File: config.mk
export PLATFORM = asap7
export DESIGN_NAME = pipe_stage_skid
export DESIGN_NICKNAME = d
export VERILOG_FILES = /design/src/rtl/pipe_stage_skid.sv
export SDC_FILE = /design/constraint.sdc
export NUM_CORES = 1
export LEC_CHECK = 0
export ABC_AREA = 1
export BUFFER_PORTS_ARGS = -buffer_cell BUFx4_ASAP7_75t_R
export CAP_MARGIN = 20
export CORE_AREA = 1.2 1.2 22 22.2
export CORNER = BC
export CTS_CLUSTER_SIZE = 20
export DETAILED_ROUTE_END_ITERATION = 10
export DIE_AREA = 0 0 23.2 23.4
export PLACE_DENSITY = 0.68
export SLEW_MARGIN = 20
export SYNTH_ARGS = -nofsm -noshare
export SYNTH_HDL_FRONTEND = slang
export SYNTH_SLANG_ARGS = --single-unit
File: constraint.sdc
# times in ps, capacitances in fF
create_clock -name CLK -period 220 [get_ports CLK]
set_clock_uncertainty 5 [all_clocks]
set_input_delay 44 -clock CLK [delete_from_list [all_inputs] [get_ports CLK]]
set_output_delay 44 -clock CLK [all_outputs]
set_load 2 [all_outputs]
File: src/rtl/pipe_stage_skid.sv
// rtl/pipe_stage_skid.sv - two-entry skid pipeline stage with flush and bubble-cleared control
// Optional saturating stall/flush counters are built only when PIPE_STAGE_PERF_EN is defined.
module pipe_stage_skid #(
    parameter int DATA_W = 96,
    parameter int CTRL_W = 8,
    parameter int CNT_W  = 16
) (
    input  logic              CLK,
    input  logic              nRST,
    input  logic              flush,
    input  logic              in_valid,
    output logic              in_ready,
    input  logic [DATA_W-1:0] in_data,
    input  logic [CTRL_W-1:0] in_ctrl,
    output logic              out_valid,
    input  logic              out_ready,
    output logic [DATA_W-1:0] out_data,
    output logic [CTRL_W-1:0] out_ctrl,
    output logic [1:0]        occupancy,
    output logic [CNT_W-1:0]  stall_cnt,
    output logic [CNT_W-1:0]  flush_cnt
);

    typedef enum logic [1:0] {
        ST_EMPTY = 2'd0,
        ST_ONE   = 2'd1,
        ST_FULL  = 2'd2
    } state_t;

    state_t              state_q, state_d;
    logic [DATA_W-1:0]   head_data_q, head_data_d;
    logic [CTRL_W-1:0]   head_ctrl_q, head_ctrl_d;
    logic [DATA_W-1:0]   skid_data_q, skid_data_d;
    logic [CTRL_W-1:0]   skid_ctrl_q, skid_ctrl_d;
    logic                accept;
    logic                drain;

    // Handshake outputs depend on the state register only, never on out_ready.
    assign in_ready  = (state_q != ST_FULL);
    assign out_valid = (state_q != ST_EMPTY);
    assign out_data  = head_data_q;
    assign out_ctrl  = head_ctrl_q;
    assign occupancy = 2'(state_q);

    assign accept = in_valid & in_ready;
    assign drain  = out_valid & out_ready;

    always_comb begin
        state_d     = state_q;
        head_data_d = head_data_q;
        head_ctrl_d = head_ctrl_q;
        skid_data_d = skid_data_q;
        skid_ctrl_d = skid_ctrl_q;
        if (flush) begin
            // Payload is kept for debug visibility; only control is squashed.
            state_d     = ST_EMPTY;
            head_ctrl_d = '0;
        end else begin
            case (state_q)
                ST_EMPTY: begin
                    if (accept) begin
                        state_d     = ST_ONE;
                        head_data_d = in_data;
                        head_ctrl_d = in_ctrl;
                    end
                end
                ST_ONE: begin
                    if (accept && drain) begin
                        head_data_d = in_data;
                        head_ctrl_d = in_ctrl;
                    end else if (accept) begin
                        state_d     = ST_FULL;
                        skid_data_d = in_data;
                        skid_ctrl_d = in_ctrl;
                    end else if (drain) begin
                        state_d     = ST_EMPTY;
                        head_ctrl_d = '0;
                    end
                end
                ST_FULL: begin
                    if (drain) begin
                        state_d     = ST_ONE;
                        head_data_d = skid_data_q;
                        head_ctrl_d = skid_ctrl_q;
                    end
                end
                default: begin
                    state_d     = ST_EMPTY;
                    head_ctrl_d = '0;
                end
            endcase
        end
    end

    always_ff @(posedge CLK or negedge nRST) begin
        if (!nRST) begin
            state_q     <= ST_EMPTY;
            head_data_q <= '0;
            head_ctrl_q <= '0;
            skid_data_q <= '0;
            skid_ctrl_q <= '0;
        end else begin
            state_q     <= state_d;
            head_data_q <= head_data_d;
            head_ctrl_q <= head_ctrl_d;
            skid_data_q <= skid_data_d;
            skid_ctrl_q <= skid_ctrl_d;
        end
    end

`ifdef PIPE_STAGE_PERF_EN
    logic [CNT_W-1:0] stall_cnt_q, stall_cnt_d;
    logic [CNT_W-1:0] flush_cnt_q, flush_cnt_d;

    // Both counters saturate at all-ones instead of wrapping.
    always_comb begin
        stall_cnt_d = stall_cnt_q;
        flush_cnt_d = flush_cnt_q;
        if (out_valid && !out_ready && (stall_cnt_q != {CNT_W{1'b1}}))
            stall_cnt_d = stall_cnt_q + CNT_W'(1);
        if (flush && (state_q != ST_EMPTY) && (flush_cnt_q != {CNT_W{1'b1}}))
            flush_cnt_d = flush_cnt_q + CNT_W'(1);
    end

    always_ff @(posedge CLK or negedge nRST) begin
        if (!nRST) begin
            stall_cnt_q <= '0;
            flush_cnt_q <= '0;
        end else begin
            stall_cnt_q <= stall_cnt_d;
            flush_cnt_q <= flush_cnt_d;
        end
    end

    assign stall_cnt = stall_cnt_q;
    assign flush_cnt = flush_cnt_q;
`else
    assign stall_cnt = '0;
    assign flush_cnt = '0;
`endif

endmodule

==> flow_summary.toml, run 1 <==
[run_status]
status = "finished with violations"
violations = "setup timing"

[layout]
most-common-layout-cells = "219 x OAI21x1, 218 x BUFx2, 217 x BUFx4, 210 x DFFASRHQNx1, 210 x TIEHIx1"
fin_cells = 2018
drive_above_1_share_pct = 37.3
mostFrequentLayoutCell = "OAI21x1"
area_delta_synth_final_pct = 46.5
diodes = 0
nets = 1956
finalInstanceArea_um2 = 250
num-fill-cells = 2000

[die]
ios = 249
die_area_um2 = 543
start_util_pct = 39.5
design.core.area_um2 = 431
die_height_um = 23.4
row_count = 77
die_width_um = 23.2

[sta]
setup_violations = 112
rsz0062_at_grt = "true"
clock.fmax_mhz = 4330
final.period_utilization_pct = 105
fin_crit_ps = 231
fin_tns_setup_ps = -465
fin_ws_ps = -10.9
hold_viol_final = 0
tightest_slew_ps = 99.1
maxSlewViolCount = 0
maxSlewHeadroom_pct = 69.0

[cts]
cts_tree = "built"
cts-buffers-inserted = 26
cts.sinks = 210
cts_buffer_depth = 3
h-tree-depth = 1
clock_latency_ps = 74
clk_pin_slew_ps = 13
cts_root_buf = "BUFx4"

[worst_setup_path]
critical_path.top_delay_family = "buffers and inverters"
arrival_ps = 292
rr_worst_depth = 9
critPathBufInv = 4
endpoint_kind = "flip-flop"
crit_fanout = 11
ff2ff_setup_slack_ps = -11
worstReg2RegEnd = "out_data[89]"
worstSetupEndpoint = "out_data[89]"
required_ps = 281
slowest_delay_ps = 51
crit_start = "occupancy[1]"
timing.rr.start = "occupancy[1]"
critPathSlowestCell = "DFFASRHQNx1"
crit_chain = "BUFx3, BUFx3, NAND2x2, NAND2x2, OR2x6, BUFx16f, BUFx12f, NAND3x2, OAI21x1"
crit_path_start_kind = "flip-flop"
path_class = "flip-flop to flip-flop"
cp.depth = 9

[logic_synthesis]
ys_warn_count = 1
synth.distinct_cells = 24
syn_inst = 1101
synth_comb_area_leader = "compound AO/OA/AOI/OAI gates"
synth_xor_area_share_pct = 0
synthAdderAreaFrac_pct = 0
synth_compound_area_share_pct = 22.1
netlist_area_um2 = 170
synthSimpleGateAreaFrac_pct = 21.6
synth.avg_cell_area_um2 = 0.155
synth_seq_area_share_pct = 46.7
ys_seq_elements = 210

[power]
p_clk_share_pct = 23.7
comb_power_share_pct = 33.9
p_sw_w = 0.00188
p_sw_share_pct = 33.0
peakVddDrop_v = 0.00693
p_int_w = 0.00381
total_leakage_power_nw = 139
p_per_area_nw_per_um2 = 22800
seq_power_share_pct = 42.5

[route]
wl_per_cell_um = 2.05
drc_errors = 0
antenna_left = 0
drt_iter0_drc = 204
firstDrtPassIters = 4
viasPerCell = 6.31
totalWireLength_um = 4140
vias = 12700

[global_routing]
grt_max_degree = 43
grt_pass1_vias = 11800
grt_pass1_wl_um = 6220
grt_usage_pct = 8.69
grt_overflow_total = 0

[run]
drv_cap = 0

[placement]
placement.cell_area_um2 = 206
place_inst = 1682
portBuffers = 216
place.gp.congestion = 0.541
dpl.hpwl_um = 2720

[min_path]
hold_path_class = "input port to asynchronous set/reset pin"
[cell type report]
| type | instances | area, um2 | area share, % |
|---|---|---|---|
| timing repair buffer | 589 | 62.8 | 25.2 |
| multi-input combinational | 660 | 79.7 | 31.9 |
| sequential | 210 | 79.6 | 31.9 |
| tap | 154 | 4.49 | 1.80 |
| inverter | 118 | 5.29 | 2.12 |
| tie | 242 | 10.6 | 4.24 |
| clock buffer | 45 | 7.12 | 2.85 |
[metrics by stage]
stage	hold WS [ps]	power (W)	utilization [%]	setup WS [ps]
after floorplan	22.1	0.00342	-	0.248
after global placement	32.9	0.00401	47.8	-3.64
after detailed placement	33.0	0.00403	47.8	-4.46
after CTS	0.248	0.00555	54.6	-6.76
after global routing	0.666	0.00589	57.9	-15.1
final	4.21	0.00569	57.9	-10.9
[tightest hold or removal path: cells and delay by family]
| family | cells | cell delay (ps) |
|---|---|---|
| buf+inv | 3 | 59 |
[registers in the layout (all words and copies together), names as in the netlist]
name         flops
skid_ctrl_q      8
out_data        96
occupancy        2
out_ctrl         8
skid_data_q     96
[what timing repair did]
action | 4_1_cts | 5_1_grt
setup buffers | 22 | 40
endpoints found under the setup margin | 42 | 194
gates cloned | 4 | 16
resized for setup | 60 | 127
pin swaps | 13 | 17
hold buffers | 210 | 1
endpoints found under the hold margin | 207 | 1
[how the worst min path moves through the flow]
stage | to | slack, ps | depth (start not counted)
floorplan | occupancy[0] | 22 | 0
global placement | out_data[85] | 33 | 1
detailed placement | out_data[82] | 33 | 1
CTS | occupancy[0] | 0.2 | 4
global route | skid_data_q[72] | 0.7 | 5
finish | out_data[25] | 4 | 3
[power by group through the flow]
| stage | clock network, W | logic, W | registers (W) |
|---|---|---|---|
| detailed placement | 0 | 0.00159 | 0.00245 |
| global placement | 0 | 0.00157 | 0.00244 |
| CTS | 0.00137 | 0.00176 | 0.00242 |
| floorplan | 0 | 0.00102 | 0.00240 |
| finish | 0.00135 | 0.00193 | 0.00242 |
| global route | 0.00142 | 0.00202 | 0.00245 |
[per-layer routing]
layer / part of all wire (%) / vias to the layer above / track usage (%) / wire (um)
M1: - / 4738 / - / -
M2: 36 / 7085 / 20.1 / 1500
M3: 49 / 740 / 17.5 / 2050
M4: 9.8 / 173 / 2.55 / 407
M5: 4.4 / 2 / 2.48 / 183
M6: 0 / 0 / 0 / 0
M7: 0 / - / 0 / 0
[logic make-up (layout without fill, tap and decap cells)]
group / count (synthesis) / in the layout
DFF: 210 / 210
and+or+nand+nor: 335 / 335
other: 2 / 242
buffers and inverters: 229 / 752
AOI/OAI and AO/OA: 325 / 325
[cells in the mapped netlist]
library cell    n  area [um2]
INVx4           1      0.0875
BUFx6f         16        2.33
AOI21x1        96        11.2
AO21x1          9       0.787
NOR2x1        115        10.1
INVx1         113        4.94
TIEHIx1         1      0.0437
NAND2x1       113        9.89
BUFx2          75        5.47
OR2x2           1      0.0875
BUFx12f         7        1.84
AND2x2          1      0.0875
OAI21x1       219        25.5
DFFASRHQNx1   210        79.6
AND3x1          1      0.0875
BUFx4f          3       0.350
BUFx5           2       0.233
BUFx3           8       0.700
TIELOx1         1      0.0437
NAND2x2         3       0.437
AND2x4          1       0.146
OAI22x1         1       0.146
INVx2           4       0.233
NAND3x1       100        16.0
Power figures use the tool's default switching activity.
==> run 2, diff against run 1 <==
--- a/config.mk
+++ b/config.mk
@@ -13,7 +13,6 @@
 export CTS_CLUSTER_SIZE = 20
 export DETAILED_ROUTE_END_ITERATION = 10
 export DIE_AREA = 0 0 23.2 23.4
-export PLACE_DENSITY = 0.68
 export SLEW_MARGIN = 20
 export SYNTH_ARGS = -nofsm -noshare
 export SYNTH_HDL_FRONTEND = slang
==> run 2 against run 1 <==
Against the previous run:
- the run still ends with setup timing unresolved
- fmax decreased by 3.2%
- routed wire length increased by 3.0%
- cell count down 0.40%
- non-clock buffer count is 8 lower
- first-iteration DRC count decreased by 32%
- hold slack better by 1.6 ps
- sequential power barely moved
- final area grew 1.0%
- global-route usage grew 0.45 points
- power about the same
- critical endpoint is now out_data[74]
- largest cell class unchanged
==> flow_summary.toml, run 2 (synthesis results as in run 1) <==
[sta]
tightest_slew_ps = 131
fin_crit_ps = 238
clock.fmax_mhz = 4190
fin_ws_ps = -18.4
final.period_utilization_pct = 108
setup_violations = 156
maxSlewHeadroom_pct = 59.0
whs_ps = 5.84
maxSlewViolCount = 0
rsz0062_at_grt = "true"
hold_viol_final = 0

[run_status]
status = "finished with violations"
violations = "setup timing"

[die]
die_width_um = 23.2
design.core.area_um2 = 431
row_count = 77
die_height_um = 23.4
ios = 249
start_util_pct = 39.5
die_area_um2 = 543

[route]
vias = 12700
drt_iter0_drc = 139
firstDrtPassIters = 3
wl_per_cell_um = 2.12
totalWireLength_um = 4260
drc_errors = 0
viasPerCell = 6.34
antenna_left = 0

[min_path]
hold_path_class = "input port to asynchronous set/reset pin"

[cts]
h-tree-depth = 1
cts.sinks = 210
cts_tree = "built"
cts-buffers-inserted = 26
clk_pin_slew_ps = 13
clock_latency_ps = 74
cts_root_buf = "BUFx4"
cts_buffer_depth = 3

[worst_setup_path]
required_ps = 273
arrival_ps = 291
endpoint_kind = "flip-flop"
rr_worst_depth = 10
crit_path_start_kind = "flip-flop"
path_class = "flip-flop to flip-flop"
crit_fanout = 8

[layout]
nets = 1949
area_delta_synth_final_pct = 47.9
mostFrequentLayoutCell = "OAI21x1"
drive_above_1_share_pct = 38.6
fin_util_pct = 58.5
most-common-layout-cells = "219 x OAI21x1, 218 x BUFx2, 216 x BUFx4, 210 x DFFASRHQNx1, 210 x TIEHIx1"
diodes = 0

[global_routing]
grt_max_degree = 52
grt_pass1_vias = 12100
grt_pass1_wl_um = 6490
grt_usage_pct = 9.14
grt_overflow_total = 0

[placement]
place.gp.congestion = 0.535
dpl.hpwl_um = 2750
portBuffers = 216
preCtsSetupSlack_ps = 2.04

[power]
total_leakage_power_nw = 143
peakVddDrop_v = 0.00842
p_per_area_nw_per_um2 = 22600

[run]
drv_cap = 0
-- run 2: through the flow --
stage | cell area, um2 | cells | power [W] | setup TNS (ps)
after floorplan | 181 | 1341 | 0.00342 | 0
after global placement | 206 | 1678 | 0.00403 | 0
after detailed placement | 206 | 1678 | 0.00405 | 0
after CTS | 238 | 1972 | 0.00555 | -373
after global routing | 252 | 2010 | 0.00589 | -2327
final | 252 | 2010 | 0.00570 | -1321
-- run 2: worst paths after layout --
kind | from | endpoint | slack (ps)
max in group asynchronous | nRST | out_data[92] | 152
min in group CLK | in_data[2] | skid_data_q[2] | 7
setup / recovery | occupancy[1] | out_data[74] | -18
setup reg to reg | occupancy[1] | out_data[74] | -18
hold / removal | nRST | skid_data_q[22] | 6
hold reg to reg | out_data[28] | out_data[28] | 33
-- run 2: what timing repair did --
| action | CTS | global route |
|---|---|---|
| setup buffers | 28 | 27 |
| pin swaps | 5 | 36 |
| endpoints found under the hold margin | 176 | 0 |
| setup endpoints to repair | 36 | 206 |
| cloned | 11 | 15 |
| hold buffers | 211 | 0 |
| resized for setup | 94 | 129 |
-- run 2: worst max-delay path, stage by stage, from the launching register on --
cell	delay, ps
DFFASRHQNx1	51
BUFx3	21
BUFx6f	13
NAND2x2	8
OAI22x1	20
BUFx6f	19
BUFx6f	13
BUFx6f	12
AND2x6	22
BUFx12f	17
OAI21x1	11
-- run 2: per-layer routing --
| metal | track usage (%) | up-vias | wire (um) |
|---|---|---|---|
| M1 | - | 4718 | - |
| M2 | 21.1 | 7143 | 1590 |
| M3 | 19.0 | 706 | 2150 |
| M4 | 2.07 | 173 | 353 |
| M5 | 2.40 | 0 | 171 |
| M6 | 0 | 0 | 0 |
| M7 | 0 | - | 0 |
-- run 2: layout make-up --
cell class	count	area (um2)
flip-flops and latches	210	79.6
tie cells	242	10.6
fillers	2210	179
multi-input cells	661	82.2
clock buffers	44	7.06
inverters	118	5.29
well taps	154	4.49
repair buffers	581	62.9
-- run 2: power breakdown --
part           internal [W]  leakage (nW)  switching, W
Combinational      0.000993           112      0.000943
Sequential          0.00199          25.0      0.000425
Clock              0.000818          6.09      0.000525
Total               0.00380           143       0.00189
==> run 3, diff against run 2 <==
--- a/config.mk
+++ b/config.mk
@@ -8,11 +8,11 @@
 export ABC_AREA = 1
 export BUFFER_PORTS_ARGS = -buffer_cell BUFx4_ASAP7_75t_R
 export CAP_MARGIN = 20
-export CORE_AREA = 1.2 1.2 22 22.2
+export CORE_AREA = 1.2 1.2 19.8 24.6
 export CORNER = BC
 export CTS_CLUSTER_SIZE = 20
 export DETAILED_ROUTE_END_ITERATION = 10
-export DIE_AREA = 0 0 23.2 23.4
+export DIE_AREA = 0 0 21 25.8
 export SLEW_MARGIN = 20
 export SYNTH_ARGS = -nofsm -noshare
 export SYNTH_HDL_FRONTEND = slang
==> run 3 against run 2 <==
Against the previous run:
- non-clock buffer count fell by 148
- the flow now finishes without violations
- highest routed layer unchanged
- critical endpoint is now out_valid
- worst setup slack improved by 20 ps
- clock power decreased by 16%
- largest power group unchanged
- register-to-register slack improved by 20 ps
==> flow_summary.toml, run 3 (synthesis results as in run 1) <==
[run_status]
status = "completed"

[power]
total_leakage_power_nw = 113
seq_power_share_pct = 46.1
p_sw_w = 0.00180
p_int_w = 0.00345
p_clk_share_pct = 21.3
p_per_area_nw_per_um2 = 23200
peakVddDrop_v = 0.00705
comb_power_share_pct = 32.6
p_sw_share_pct = 34.3

[die]
design.core.area_um2 = 430
start_util_pct = 39.6
die_width_um = 21
die_area_um2 = 542
ios = 249
die_height_um = 25.8
row_count = 86

[route]
totalWireLength_um = 3720
antenna_left = 0
firstDrtPassIters = 4
vias = 11700
drt_iter0_drc = 191
drc_errors = 0
wl_per_cell_um = 2.01
viasPerCell = 6.31

[min_path]
hold_path_class = "input port to flip-flop"

[global_routing]
grt_pass1_vias = 11100
grt_usage_pct = 8.29
grt_overflow_total = 0
grt_pass1_wl_um = 5890
grt_max_degree = 39

[worst_setup_path]
crit_chain = "BUFx3, BUFx6f, NAND2x2, BUFx6f"
endpoint_kind = "output port"
critPathSlowestCell = "DFFASRHQNx1"
cp_common_cell = "BUFx6f"
crit_fanout = 3
crit_path_start_kind = "flip-flop"
arrival_ps = 170
slowest_delay_ps = 50
path_class = "flip-flop to output port"
required_ps = 171

[cts]
clock_latency_ps = 63
cts-buffers-inserted = 14
cts_root_buf = "BUFx8"
cts_tree = "built"
cts.sinks = 210
cts_buffer_depth = 3
clk_pin_slew_ps = 16
h-tree-depth = 1

[layout]
drive_above_1_share_pct = 29.0
nets = 1788
num-fill-cells = 2199
mostFrequentLayoutCell = "OAI21x1"
diodes = 0
fin_util_pct = 52.5
area_delta_synth_final_pct = 32.5
most-common-layout-cells = "219 x OAI21x1, 215 x BUFx4, 210 x DFFASRHQNx1, 210 x TIEHIx1, 115 x NOR2x1"

[placement]
place.gp.congestion = 0.542
portBuffers = 216
dpl.hpwl_um = 2770

[sta]
setup_violations = 0
whs_ps = 4.25
clock.fmax_mhz = 4570
maxSlewHeadroom_pct = 71.7
rsz0062_at_grt = "true"
final.period_utilization_pct = 99.5
tightest_slew_ps = 90.5
fin_tns_setup_ps = 0
fin_crit_ps = 219
hold_viol_final = 0
maxSlewViolCount = 0

[run]
drv_cap = 0
## run 3: cell count changes in the layout (fill, tap and decap cells not counted), moves of 25 or more
cell and change:
NOR2x2 -36, BUFx2 -110, NOR2x1 +36, BUFx8 -25
BUFx12f -38
## run 3: cell type report
class / count / area (um2) / share of cell area [%]
multi-input combinational: 660 / 77.4 / 34.3
clock inverter: 1 / 0.0875 / 0.0388
sequential: 210 / 79.6 / 35.3
tie: 242 / 10.6 / 4.69
tap: 172 / 5.02 / 2.22
inverter: 118 / 5.26 / 2.33
timing repair buffer: 433 / 42.9 / 19.0
clock buffer: 18 / 4.80 / 2.13
## run 3: power by group through the flow
stage / logic [W] / registers (W) / clock network, W
2_1_floorplan: 0.00102 / 0.00240 / 0
3_3_place_gp: 0.00157 / 0.00245 / 0
3_5_place_dp: 0.00158 / 0.00245 / 0
4_1_cts: 0.00164 / 0.00242 / 0.00114
5_1_grt: 0.00180 / 0.00245 / 0.00118
6_report: 0.00171 / 0.00242 / 0.00112
## run 3: metrics by stage
| step | cells | total power (W) | worst slack (ps) | cell area, um2 |
|---|---|---|---|---|
| floorplan | 1341 | 0.00342 | 0.248 | 181 |
| global placement | 1692 | 0.00402 | 4.63 | 206 |
| detailed placement | 1692 | 0.00404 | 3.12 | 206 |
| CTS | 1824 | 0.00520 | -0.716 | 219 |
| global route | 1854 | 0.00543 | -4.78 | 226 |
| finish | 1854 | 0.00524 | 1.09 | 226 |
## run 3: worst max-delay path: cells and delay by family (launching register included)
family / cells / cell delay [ps]
buffers and inverters: 3 / 49
DFF: 1 / 50
and+or+nand+nor: 1 / 7
## run 3: what timing repair did
item,in CTS,in global routing
pin swaps,1,9
hold buffers,107,0
resized for setup,5,41
endpoints found under the setup margin,10,63
setup buffers,6,31
hold endpoints to repair,127,0
## run 3: layer usage
metal  track usage (%)  wire, um
M4                2.31       330
M6                   0         0
M5                2.10       125
M7                   0         0
M2                19.1      1410
M3                17.0      1860
## run 3: final timing paths
kind	from	end	slack [ps]	cells past startpoint
setup / recovery	occupancy[1]	out_valid	1	4
hold / removal	in_data[10]	skid_data_q[10]	4	4
setup reg to reg	occupancy[1]	skid_data_q[18]	2	10
hold reg to reg	out_data[32]	out_data[32]	33	1
max in group asynchronous	nRST	skid_data_q[82]	124	4
min in group asynchronous	nRST	skid_data_q[30]	11	3
